`src/rtl/palette_fade_lut.sv`:
```
// Writable colour palette with a 2-stage lookup pipeline and a frame-synchronous brightness fade engine.
// Optional transparency on index TRANSP_IDX when PALETTE_TRANSP_EN is defined.
module palette_fade_lut #(
  parameter int unsigned IDX_W       = 4,
  parameter int unsigned CH_W        = 4,
  parameter int unsigned STEP_FRAMES = 4,
  parameter int unsigned TRANSP_IDX  = 0
) (
  input  logic              Clk,
  input  logic              Reset,
  input  logic              frame_start,
  input  logic [IDX_W-1:0]  index,
  input  logic              index_valid,
  input  logic              wr_en,
  input  logic [IDX_W-1:0]  wr_addr,
  input  logic [3*CH_W-1:0] wr_data,
  input  logic              fade_start,
  input  logic              fade_dir,
  output logic [CH_W-1:0]   red,
  output logic [CH_W-1:0]   green,
  output logic [CH_W-1:0]   blue,
  output logic              pix_valid,
  output logic              pix_opaque,
  output logic              fade_busy,
  output logic              fade_done,
  output logic [CH_W:0]     level
);

  localparam int unsigned DEPTH = 2 ** IDX_W;
  localparam int unsigned CNT_W = (STEP_FRAMES > 1) ? $clog2(STEP_FRAMES) : 1;
  localparam logic [CNT_W-1:0] CNT_LAST = CNT_W'(STEP_FRAMES - 1);
  localparam logic [CH_W:0] FULL = {1'b1, {CH_W{1'b0}}};

  // Parameter sanity, evaluated at elaboration only.
  if (STEP_FRAMES < 1) begin : g_bad_step
    $error("STEP_FRAMES must be at least 1");
  end
  if (TRANSP_IDX >= DEPTH) begin : g_bad_transp
    $error("TRANSP_IDX must address a palette entry");
  end

  typedef enum logic [1:0] {
    IDLE = 2'd0,
    STEP = 2'd1,
    DONE = 2'd2
  } state_t;

  function automatic logic [3*CH_W-1:0] grey(input int unsigned i);
    logic [CH_W-1:0] c;
    c = CH_W'(i);
    return {c, c, c};
  endfunction

  function automatic logic [CH_W-1:0] scale(input logic [CH_W-1:0] chan,
                                            input logic [CH_W:0]   lvl);
    logic [2*CH_W:0] prod;
    prod = {{(CH_W + 1){1'b0}}, chan} * {{CH_W{1'b0}}, lvl};
    return CH_W'(prod >> CH_W);
  endfunction

  // ---------------------------------------------------------------------------
  // Palette storage (flops, so reset can restore the greyscale ramp)
  // ---------------------------------------------------------------------------
  logic [3*CH_W-1:0] pal [DEPTH];

  always_ff @(posedge Clk) begin
    if (Reset) begin
      for (int unsigned i = 0; i < DEPTH; i++) begin
        pal[i] <= grey(i);
      end
    end else if (wr_en) begin
      pal[wr_addr] <= wr_data;
    end
  end

  // ---------------------------------------------------------------------------
  // Stage 1: palette read (sees pre-write contents, giving read-before-write)
  // ---------------------------------------------------------------------------
  logic [3*CH_W-1:0] s1_col;
  logic              s1_valid;

  always_ff @(posedge Clk) begin
    if (Reset) begin
      s1_col   <= '0;
      s1_valid <= 1'b0;
    end else begin
      s1_col   <= pal[index];
      s1_valid <= index_valid;
    end
  end

  // ---------------------------------------------------------------------------
  // Stage 2: brightness scaling against the live fade level
  // ---------------------------------------------------------------------------
  logic [CH_W-1:0] r_scaled;
  logic [CH_W-1:0] g_scaled;
  logic [CH_W-1:0] b_scaled;

  always_comb begin
    r_scaled = scale(s1_col[3*CH_W-1:2*CH_W], level);
    g_scaled = scale(s1_col[2*CH_W-1:CH_W], level);
    b_scaled = scale(s1_col[CH_W-1:0], level);
  end

`ifdef PALETTE_TRANSP_EN
  logic s1_transp;
  logic opaque_q;

  always_ff @(posedge Clk) begin
    if (Reset) begin
      s1_transp <= 1'b0;
    end else begin
      s1_transp <= (index == IDX_W'(TRANSP_IDX));
    end
  end

  always_ff @(posedge Clk) begin
    if (Reset) begin
      red       <= '0;
      green     <= '0;
      blue      <= '0;
      pix_valid <= 1'b0;
      opaque_q  <= 1'b1;
    end else begin
      pix_valid <= s1_valid;
      if (s1_valid) begin
        if (s1_transp) begin
          red      <= '0;
          green    <= '0;
          blue     <= '0;
          opaque_q <= 1'b0;
        end else begin
          red      <= r_scaled;
          green    <= g_scaled;
          blue     <= b_scaled;
          opaque_q <= 1'b1;
        end
      end
    end
  end

  assign pix_opaque = opaque_q;
`else
  always_ff @(posedge Clk) begin
    if (Reset) begin
      red       <= '0;
      green     <= '0;
      blue      <= '0;
      pix_valid <= 1'b0;
    end else begin
      pix_valid <= s1_valid;
      if (s1_valid) begin
        red   <= r_scaled;
        green <= g_scaled;
        blue  <= b_scaled;
      end
    end
  end

  assign pix_opaque = 1'b1;
`endif

  // ---------------------------------------------------------------------------
  // Fade engine
  // ---------------------------------------------------------------------------
  state_t           state;
  state_t           state_n;
  logic [CH_W:0]    level_n;
  logic [CNT_W-1:0] fcnt;
  logic [CNT_W-1:0] fcnt_n;
  logic             dir_q;
  logic             dir_n;

  always_ff @(posedge Clk) begin
    if (Reset) begin
      state <= IDLE;
      level <= FULL;
      fcnt  <= '0;
      dir_q <= 1'b0;
    end else begin
      state <= state_n;
      level <= level_n;
      fcnt  <= fcnt_n;
      dir_q <= dir_n;
    end
  end

  always_comb begin
    state_n   = state;
    level_n   = level;
    fcnt_n    = fcnt;
    dir_n     = dir_q;
    fade_busy = (state != IDLE);
    fade_done = (state == DONE);
    unique case (state)
      IDLE: begin
        // Frame pulses are not counted here, even one coincident with fade_start.
        if (fade_start) begin
          dir_n  = fade_dir;
          fcnt_n = '0;
          if (fade_dir ? (level == FULL) : (level == '0)) begin
            state_n = DONE;
          end else begin
            state_n = STEP;
          end
        end
      end
      STEP: begin
        if (frame_start) begin
          if (fcnt == CNT_LAST) begin
            fcnt_n = '0;
            if (dir_q) begin
              if (level != FULL) level_n = level + 1'b1;
            end else begin
              if (level != '0) level_n = level - 1'b1;
            end
            if (dir_q ? (level_n == FULL) : (level_n == '0)) begin
              state_n = DONE;
            end
          end else begin
            fcnt_n = fcnt + 1'b1;
          end
        end
      end
      DONE: begin
        state_n = IDLE;
      end
      default: begin
        state_n = IDLE;
      end
    endcase
  end

endmodule
```
`config.mk`:
```
export PLATFORM = asap7
export DESIGN_NAME = palette_fade_lut
export DESIGN_NICKNAME = d
export VERILOG_FILES = /design/src/rtl/palette_fade_lut.sv
export SDC_FILE = /design/constraint.sdc
export NUM_CORES = 1
export LEC_CHECK = 0
export ABC_AREA = 1
export BUFFER_PORTS_ARGS = -buffer_cell BUFx4_ASAP7_75t_R
export CORE_ASPECT_RATIO = 1.25
export CORE_MARGIN = 1
export CORE_UTILIZATION = 59
export CORNER = BC
export CTS_CLUSTER_DIAMETER = 10
export DETAILED_ROUTE_END_ITERATION = 16
export GPL_TIMING_DRIVEN = 0
export PLACE_DENSITY = 0.9
export SYNTH_ARGS = -nofsm -noshare
export SYNTH_HDL_FRONTEND = slang
export SYNTH_SLANG_ARGS = --single-unit
export TNS_END_PERCENT = 10
```
`constraint.sdc`:
```
# times in ps, capacitances in fF
create_clock -name Clk -period 640 [get_ports Clk]
set_input_delay 32 -clock Clk [delete_from_list [all_inputs] [get_ports Clk]]
set_output_delay 32 -clock Clk [all_outputs]
set_load 5 [all_outputs]
```
==> results of run 1 <==
==> cells by family (layout without fill, tap and decap cells) <==
| kind of cell | after synthesis | in the layout | share of synthesized area (%) |
|---|---|---|---|
| AO/OA/AOI/OAI | 545 | 545 | 35.6 |
| XOR/XNOR | 30 | 30 | 2.90 |
| AND/OR/NAND/NOR | 169 | 169 | 9.69 |
| flip-flops | 228 | 228 | 40.0 |
| adder cells (fa/ha/maj) | 18 | 18 | 2.03 |
| buffers and inverters | 263 | 387 | 9.76 |
| other | 1 | 1 | 0.0263 |
==> metrics by stage <==
stage,utilization (%),hold WS [ps],cells
3_5_place_dp,62.5,33.6,1430
2_1_floorplan,-,32.7,1254
5_1_grt,66.0,1.14,1516
3_3_place_gp,62.5,33.3,1430
6_report,66.0,1.99,1516
4_1_cts,65.9,0.714,1512
==> area by class of cell <==
cell class,instances,area [sq um]
timing repair buffer,80,6.94
buffer,98,8.91
tap,138,4.02
sequential,228,66.5
clock buffer,44,6.65
fill,1290,94.8
multi-input combinational,762,83.5
inverter,165,7.32
tie,1,0.0437
==> critical path, stage by stage, from the launching register on <==
cell      delay [ps]
DFFHQNx1          36
BUFx3             20
BUFx3             25
NOR2x1            17
FAx1              39
INVx1             13
FAx1              43
INVx1             14
FAx1              31
FAx1              48
OA21x2            22
OA21x2            15
==> routing by layer <==
layer  global-route usage, %  vias up  routed length (um)
M6                         0        0                   2
M5                      3.91        2                 187
M4                      2.68      131                 532
M3                      31.2      970                2210
M2                      27.3     6596                1110
M7                         0        -                   0
M1                         -     4566                   -
==> power by group through the flow <==
stage | Combinational (mW) | Clock [mW] | Sequential (mW)
6_report | 0.173 | 0.449 | 0.562
5_1_grt | 0.177 | 0.461 | 0.563
4_1_cts | 0.170 | 0.445 | 0.563
3_5_place_dp | 0.164 | 0 | 0.580
3_3_place_gp | 0.163 | 0 | 0.580
2_1_floorplan | 0.132 | 0 | 0.579
==> layout by cell type (no fill, tap or decap), types with 2 or more instances in the layout <==
| cell type | instances |
|---|---|
| INVx2 | 7 |
| NAND2x2 | 2 |
| BUFx3 | 9 |
| NOR2x2 | 5 |
| AOI21x1 | 30 |
| XNOR2x2 | 3 |
| INVx1 | 158 |
| OAI21x1 | 15 |
| AND2x2 | 38 |
| BUFx4 | 41 |
| AO32x1 | 80 |
| OA21x2 | 34 |
| MAJx2 | 4 |
| AND2x4 | 10 |
| XOR2x2 | 26 |
| AND3x1 | 11 |
| FAx1 | 14 |
| BUFx6f | 12 |
| BUFx2 | 120 |
| NAND2x1 | 22 |
| OAI22x1 | 20 |
| BUFx4f | 8 |
| BUFx12 | 5 |
| BUFx12f | 3 |
| AO221x1 | 6 |
| AO21x1 | 257 |
| DFFHQNx1 | 228 |
| OA211x2 | 5 |
| NOR2x1 | 72 |
| AOI22x1 | 98 |
| BUFx8 | 23 |
| OR2x2 | 2 |
==> registers in the layout, indices dropped and copies added (netlist names) <==
signal and cells:
s1_col 12, pix_valid 1, state 2, fcnt 2, level 5, pal 192
s1_valid 1, blue 4, green 4, dir_q 1, red 4
==> worst max path at each step <==
stage               cells after the start  startpoint  slack, ps       end
detailed placement                     11    level[3]        304  green[1]
floorplan                              12    level[0]        324  green[3]
global placement                       11    level[3]        307  green[1]
CTS                                    11    level[3]        305  green[1]
finish                                 11    level[3]        304  green[1]
global route                           11    level[3]        291  green[1]
==> cell usage after synthesis, types with 2 or more instances <==
cell type  instances  area (sq um)
AND2x2            38          3.32
AND2x4            10          1.46
AND3x1            11         0.962
AO21x1           257          22.5
AO221x1            6         0.875
AO32x1            80          9.33
AOI21x1           30          3.50
AOI22x1           98          14.3
BUFx12f            3         0.787
BUFx2             71          5.18
BUFx3              9         0.787
BUFx6f            12          1.75
DFFHQNx1         228          66.5
FAx1              14          2.86
INVx1            158          6.91
INVx2              7         0.408
MAJx2              4         0.525
NAND2x1           22          1.92
NAND2x2            2         0.292
NOR2x1            72          6.30
NOR2x2             5         0.729
OA211x2            5         0.583
OA21x2            34          3.47
OAI21x1           15          1.75
OAI22x1           20          2.92
OR2x2              2         0.175
XNOR2x2            3         0.481
XOR2x2            26          4.17
==> flow_metrics.tcl, run 1 <==
set metrics [dict create \
    outcome "finished, final reports clean" \
    die_w_um 17.0 \
    p_leak_nw 116 \
    max-slew-margin-rel_pct 63.6 \
    finalHoldViolations 0 \
    synth.distinct_cells 40 \
    area_growth_pct 10.6 \
    remaining_drc_errors 0 \
    antenna_left 0 \
    wirelength_mm 4.04 \
    dieArea_sq_um 353 \
    io_buffer_count 38 \
    nets 1402 \
    timing.final.ws_setup_ps 304 \
    r2r_start "level[3]" \
    ys_seq_area_share_pct 40.0 \
    reg2reg_slack_ps 304 \
    diodes 0 \
    async_reset_ff_share_pct 0 \
    pre_cts_slack_ps 304 \
    place_congestion 0.615 \
    synth_nets 1295 \
    ir_worst_vdd_mv 2.56 \
    syn-cell-area_sq_um 166 \
    holdBufCountCts 38 \
    critPathMaxFanout 10 \
    yosysWarnings 1 \
    wire_per_inst_um 2.67 \
    p_comb_share_pct 14.6 \
    hold_depth 4 \
    dpl_cell_area_sq_um 174 \
    final_area_sq_um 184 \
    core_sq_um 279 \
    grtUsageTotal_pct 13.5 \
    finalSetupViolCount 0 \
    cts_tree "built" \
    r2r_end "green[1]" \
    die_h_um 20.8 \
    fin_skew_ps 5.75 \
    pwr-share-seq_pct 47.5 \
    clock_sinks 228 \
    clkSlewWorstSetupHoldPaths_ps 13 \
    power_mw 1.18 \
    fin_crit_sh_pct 52.5 \
    grt_pass1_wl_mm 5.98 \
    synth_cells 1254 \
    ys_ff_latch 228 \
    clock_latency_ps 74 \
    worstMarginPinSlew_ps 117 \
    fmax_mhz 2980 \
    p_clk_share_pct 37.9 \
    drive_above_1_share_pct 26.1 \
    rows 69 \
    start_util_pct 59.7 \
    reg2reg_depth 11 \
    startpoint_type "flop" \
    dr.pass1.iters 4 \
    min_path_type "in -> reg" \
    cp.arrival_ps 398 \
    cts_buffers 25 \
    swShare_pct 25.3 \
    internal_power_uw 884 \
    layout_min_cycle_time_ps 336 \
    cp.required_ps 702 \
    whs_endpoint "pal[2][0]" \
    rsz0062_at_grt "false" \
    worstSetupPathType "reg -> reg" \
    via_per_inst 8.09 \
    htreeDepth 1 \
    first_global_vias 11200 \
    drt-initial-drc-count 400 \
    ctsResizeCount 0 \
    slew_violations 0 \
    clockBufferDepth 3 \
    min-delay-start "Reset" \
    grt.overflow.total 0 \
    cp-end-kind "flop" \
    synth_ff_type "DFFHQNx1" \
    grt_max_degree 13 \
    postSynthAreaPerCell_sq_um 0.133 \
    hpwl_mm 2.90 \
    power_density_mw_per_mm2 6440 \
    io-pin-count 48 \
    drv_cap 0 \
    post-cts-setup-buffers 0 \
    vias 12300 \
    switching_power_uw 300 \
    fin_setup_tns_ps 0 \
    cts-root-buf "BUFx4" \
]
No activity file was read; power rests on OpenSTA's default activity.
==> inputs of run 2 (changes only) <==
Settings changed: CORE_UTILIZATION 59 to 56, PLACE_DENSITY 0.9 to 0.89.
Clock period 640 ps to 300 ps, I/O delays scaled along.
==> flow_metrics.tcl, run 2 (synthesis gave the netlist of run 1 again) <==
set metrics [dict create \
    grt_max_degree 17 \
    startpoint_type "flop" \
    cp.required_ps 362 \
    worstSetupPathType "reg -> reg" \
    start_util_pct 56.6 \
    pre_cts_slack_ps -23.1 \
    critPathMaxFanout 10 \
    nets 1447 \
    drv_cap 0 \
    layout_min_cycle_time_ps 309 \
    cpMostUsedCell "XOR2x2" \
    r2r_end "green[3]" \
    highest_layer "M6" \
    dp.cells 1434 \
    fmax_mhz 3230 \
    outcome "finished with violations" \
    min_path_type "in -> reg" \
    via_per_inst 8.01 \
    largest_register "pal" \
    htreeDepth 1 \
    rows 71 \
    wl_m3_mm 2.23 \
    die_h_um 21.3 \
    cp-endpoint "green[3]" \
    grt.overflow.total 0 \
    power_density_mw_per_mm2 13200 \
    vias 12500 \
    reg2reg_slack_ps -9 \
    wl_m4_um 581 \
    worstMarginPinSlew_ps 116 \
    clock_latency_ps 73 \
    antenna_left 0 \
    rsz0062_at_grt "true" \
    reg2reg_depth 12 \
    cp-end-kind "flop" \
    core_sq_um 294 \
    wirelength_mm 4.11 \
    clkSlewWorstSetupHoldPaths_ps 13 \
    first_global_vias 11600 \
    timing.final.ws_setup_ps -9.32 \
    clockBufferDepth 3 \
    cts-root-buf "BUFx4" \
    layout_commonest_cell "AO21x1" \
    r2r_start "level[0]" \
    violations "negative setup slack" \
    max_stage_delay_ps 48 \
    drive_above_1_share_pct 28.5 \
    cp.arrival_ps 371 \
    dieArea_sq_um 370 \
    worstPathCellList "BUFx12f, NOR2x2, XOR2x2, XOR2x2, XOR2x1, AO21x1, AND5x1, FAx1, MAJx2, MAJx2, XOR2x2, OA21x2" \
    fin_crit_sh_pct 103 \
    largestRegisters "pal: 192 flops, s1_col: 12 flops, level: 5 flops" \
    grt_pass1_wl_mm 6.12 \
    cts_tree "built" \
    io_buffer_count 38 \
    grtUsageTotal_pct 13.1 \
    dpl_cell_area_sq_um 175 \
    wl_m2_mm 1.10 \
    finalHoldViolations 0 \
    final_area_sq_um 187 \
    largest_register_ffs 192 \
    cp_slowest_cell "DFFHQNx2" \
    max-slew-margin-rel_pct 63.9 \
    power_mw 2.47 \
    utilization_pct 63.7 \
    area_growth_pct 12.6 \
    io-pin-count 48 \
    finalSetupViolCount 4 \
    fin_setup_tns_ps -31.2 \
    wire_per_inst_um 2.63 \
    final_cells 1562 \
    place_congestion 0.622 \
    p_leak_nw 120 \
    whs_ps 1.38 \
    drt-initial-drc-count 278 \
    final_cell_mix "257 x AO21x1, 227 x DFFHQNx1, 158 x INVx1" \
    cts_buffers 25 \
    die_w_um 17.4 \
    critPathLaunch "level[0]" \
    slew_violations 0 \
    fin_skew_ps 5.62 \
    hpwl_mm 2.90 \
    ir_worst_vdd_mv 6.07 \
    remaining_drc_errors 0 \
    dr.pass1.iters 4 \
    diodes 0 \
    clock_sinks 228 \
]
[run 2: cell types whose count changed in the layout (fill, tap and decap cells not counted), moves of 3 or more]
cell    previous run  this run
BUFx2            120       154
BUFx3              9        21
BUFx4f             8         4
NOR2x1            72        69
NOR2x2             5         8
[run 2: report_power, final]
group,internal [mW],switching (mW),leakage (nW)
Sequential,1.18,0.0197,33.6
Combinational,0.162,0.217,81.1
Clock,0.488,0.399,4.96
Total,1.83,0.635,120
[run 2: routing by layer]
layer / track usage, % / up-vias
M3: 30.3 / 1003
M7: 0 / -
M1: - / 4651
M6: 0 / 0
M2: 25.7 / 6705
M5: 3.92 / 4
M4: 2.82 / 147
[run 2: worst min path at each step]
| stage | from | to | slack (ps) | cells after the start |
|---|---|---|---|---|
| after floorplan | index_valid | s1_valid | 17 | 1 |
| after global placement | pal[8][4] | pal[8][4] | 33 | 1 |
| after detailed placement | pal[8][4] | pal[8][4] | 34 | 1 |
| after CTS | wr_data[6] | pal[1][6] | 0.4 | 4 |
| after global routing | wr_addr[3] | pal[14][4] | 0.7 | 4 |
| final | wr_addr[3] | pal[14][4] | 1 | 4 |
[run 2: layout make-up]
type	count	area (sq um)
multi-input combinational	762	83.7
sequential	228	66.5
inverter	165	7.32
fill	1356	107
tie	1	0.0437
clock buffer	41	5.93
buffer	97	9.04
tap	142	4.14
timing repair buffer	126	10.5
[run 2: what timing repair did]
action	in CTS	in global routing
setup buffers	5	9
setup endpoints to repair	8	8
gates resized for setup	3	1
pin swaps	13	13
hold buffers	72	2
hold endpoints to repair	127	3
[run 2: critical path, delay by kind of cell, from the launching register on]
family | cells | cell delay [ps]
AO/OA/AOI/OAI | 2 | 30
XOR/XNOR | 4 | 96
adder cells (fa/ha/maj) | 3 | 68
buffers and inverters | 1 | 19
flip-flops | 1 | 48
AND/OR/NAND/NOR | 2 | 36
==> inputs of run 3 (changes only) <==
Settings changed: ABC_AREA 1 to 0.
==> flow_metrics.tcl, run 3 <==
set metrics [dict create \
    rsz0062_at_grt "true" \
    wirelength_mm 4.57 \
    power_density_mw_per_mm2 13000 \
    cp.arrival_ps 404 \
    synth.top_cell.area_share_pct 36.2 \
    dr.pass1.iters 4 \
    diodes 0 \
    synth_area_leaders "DFFHQNx1 36%, OA21x2 11%, OR3x1 7.0%" \
    fmax_mhz 2960 \
    whs_ps 5.02 \
    nets 1698 \
    critPathMaxFanout 8 \
    worstSetupPathType "reg -> reg" \
    outcome "finished with violations" \
    hpwl_mm 3.15 \
    start_util_pct 56.9 \
    fin_skew_ps 4.28 \
    async_reset_ff_share_pct 0 \
    remaining_drc_errors 0 \
    largest_register_ffs 192 \
    via_per_inst 7.92 \
    core_sq_um 323 \
    die_h_um 22.2 \
    synth.most_common_cell "DFFHQNx1" \
    clock_sinks 228 \
    final_cell_mix "227 x DFFHQNx1, 203 x OA21x2, 184 x INVx1" \
    yosys.area.top_type "DFFHQNx1" \
    io-pin-count 48 \
    yosys-top-cells-count "228 x DFFHQNx1, 203 x OA21x2, 184 x INVx1" \
    finalHoldViolations 0 \
    wire_per_inst_um 2.51 \
    clock_latency_ps 75 \
    syn-cell-area_sq_um 183 \
    p_leak_nw 145 \
    worstMarginPinSlew_ps 82.5 \
    synth_nets 1541 \
    fin_setup_tns_ps -185 \
    grt_pass1_wl_mm 6.87 \
    min_path_type "in -> reg" \
    cp-end-kind "flop" \
    grt_max_degree 14 \
    dieArea_sq_um 404 \
    fin_crit_sh_pct 113 \
    cp.required_ps 366 \
    largestRegisters "pal: 192 flops, s1_col: 12 flops, level: 5 flops" \
    drv_cap 0 \
    ys_seq_area_share_pct 36.2 \
    slew_violations 0 \
    synth_cells 1500 \
    synth.distinct_cells 44 \
    grtUsageTotal_pct 13.4 \
    ir_worst_vdd_mv 9.20 \
    drive_above_1_share_pct 43.0 \
    io_buffer_count 44 \
    area_growth_pct 13.0 \
    cts_tree "built" \
    die_w_um 18.2 \
    vias 14400 \
    violations "negative setup slack" \
    postSynthAreaPerCell_sq_um 0.122 \
    cts_buffers 26 \
    timing.final.ws_setup_ps -38.1 \
    max-slew-margin-rel_pct 74.2 \
    layout_min_cycle_time_ps 338 \
    clkSlewWorstSetupHoldPaths_ps 12 \
    drt-initial-drc-count 389 \
    ys_ff_latch 228 \
    layout_commonest_cell "DFFHQNx1" \
    rows 74 \
    antenna_left 0 \
    cts-root-buf "BUFx4" \
    largest_register "pal" \
    first_global_vias 13000 \
    yosysWarnings 1 \
    grt.overflow.total 0 \
    htreeDepth 1 \
    clockBufferDepth 3 \
    startpoint_type "flop" \
    finalSetupViolCount 9 \
    place_congestion 0.606 \
    synth_ff_type "DFFHQNx1" \
]
run 3: cell types whose count changed in the layout (fill, tap and decap cells not counted), sizes merged, moves of 21 or more:
cell / before / now
OA211: 5 / 109
OA21: 34 / 203
INV: 165 / 190
OAI21: 15 / 80
NAND2: 24 / 119
AOI22: 98 / 0
NOR2: 77 / 49
AOI21: 30 / 9
BUF: 264 / 298
AND3: 12 / 40
OR3: 1 / 147
AO32: 80 / 3
AO21: 257 / 58
run 3: what timing repair did:
action	in CTS	in global routing
hold buffers	67	2
resized for setup	17	1
endpoints found under the hold margin	210	2
setup buffers	16	3
cloned	0	0
pin swaps	11	11
setup endpoints to repair	12	11
run 3: layout make-up:
type                            count  area, sq um
Timing Repair Buffer              132         11.2
Tie cell                            1       0.0437
Fill cell                        1471          115
Clock buffer                       44         7.68
Multi-Input combinational cell    958         99.3
Tap cell                          148         4.32
Sequential cell                   228         66.5
Clock inverter                      2        0.146
Inverter                          188         8.28
Buffer                            122         9.96
run 3: kinds of logic after synthesis:
group / after synthesis / synth area share (%)
AO/OA/AOI/OAI: 482 / 28.5
AND/OR/NAND/NOR: 423 / 20.5
buffers and inverters: 313 / 9.77
flip-flops: 228 / 36.2
XOR/XNOR: 30 / 2.67
adder cells (fa/ha/maj): 23 / 2.20
other: 1 / 0.0238
run 3: layer usage:
layer / track usage (%) / wire length [um] / vias to the layer above
M1: - / - / 5333
M2: 28.1 / 1300 / 7699
M3: 29.4 / 2390 / 1238
M4: 2.95 / 671 / 163
M5: 3.99 / 206 / 2
M6: 0 / 1 / 0
M7: 0 / 0 / -
run 3: worst paths after layout:
kind | from | endpoint | slack, ps | cells past startpoint
worst max-delay path | level[2] | green[2] | -38 | 14
worst min-delay path | index_valid | s1_valid | 5 | 6
worst max register to register | level[2] | green[2] | -38 | 14
worst min register to register | pal[13][5] | pal[13][5] | 46 | 2
run 3: metrics by stage:
step | util, % | power [mW] | worst slack (ps) | instances | cell area, sq um
floorplan | - | 1.53 | -57.9 | 1500 | 184
global placement | 59.8 | 1.60 | -76.5 | 1692 | 193
detailed placement | 59.8 | 1.61 | -82.5 | 1692 | 193
CTS | 64.3 | 2.69 | -41.9 | 1820 | 207
global route | 64.3 | 2.75 | -47.7 | 1823 | 207
finish | 64.3 | 2.70 | -38.1 | 1823 | 207
run 3: where the power goes:
part,leakage (nW),internal (mW),switching (mW)
combinational,105,0.178,0.215
clock,6.93,0.674,0.431
sequential,33.6,1.19,0.0191
run 3: worst max-delay path, stage by stage (launching register included):
cell and delay, ps:
DFFHQNx1 39, BUFx6f 15, BUFx12f 14, NOR2x2 9, FAx1 39, INVx1 14
FAx1 40, INVx1 13, FAx1 34, FAx1 25, XNOR2x2 26, XNOR2x2 26
NOR2x1 7, AO21x1 12, AND2x2 14
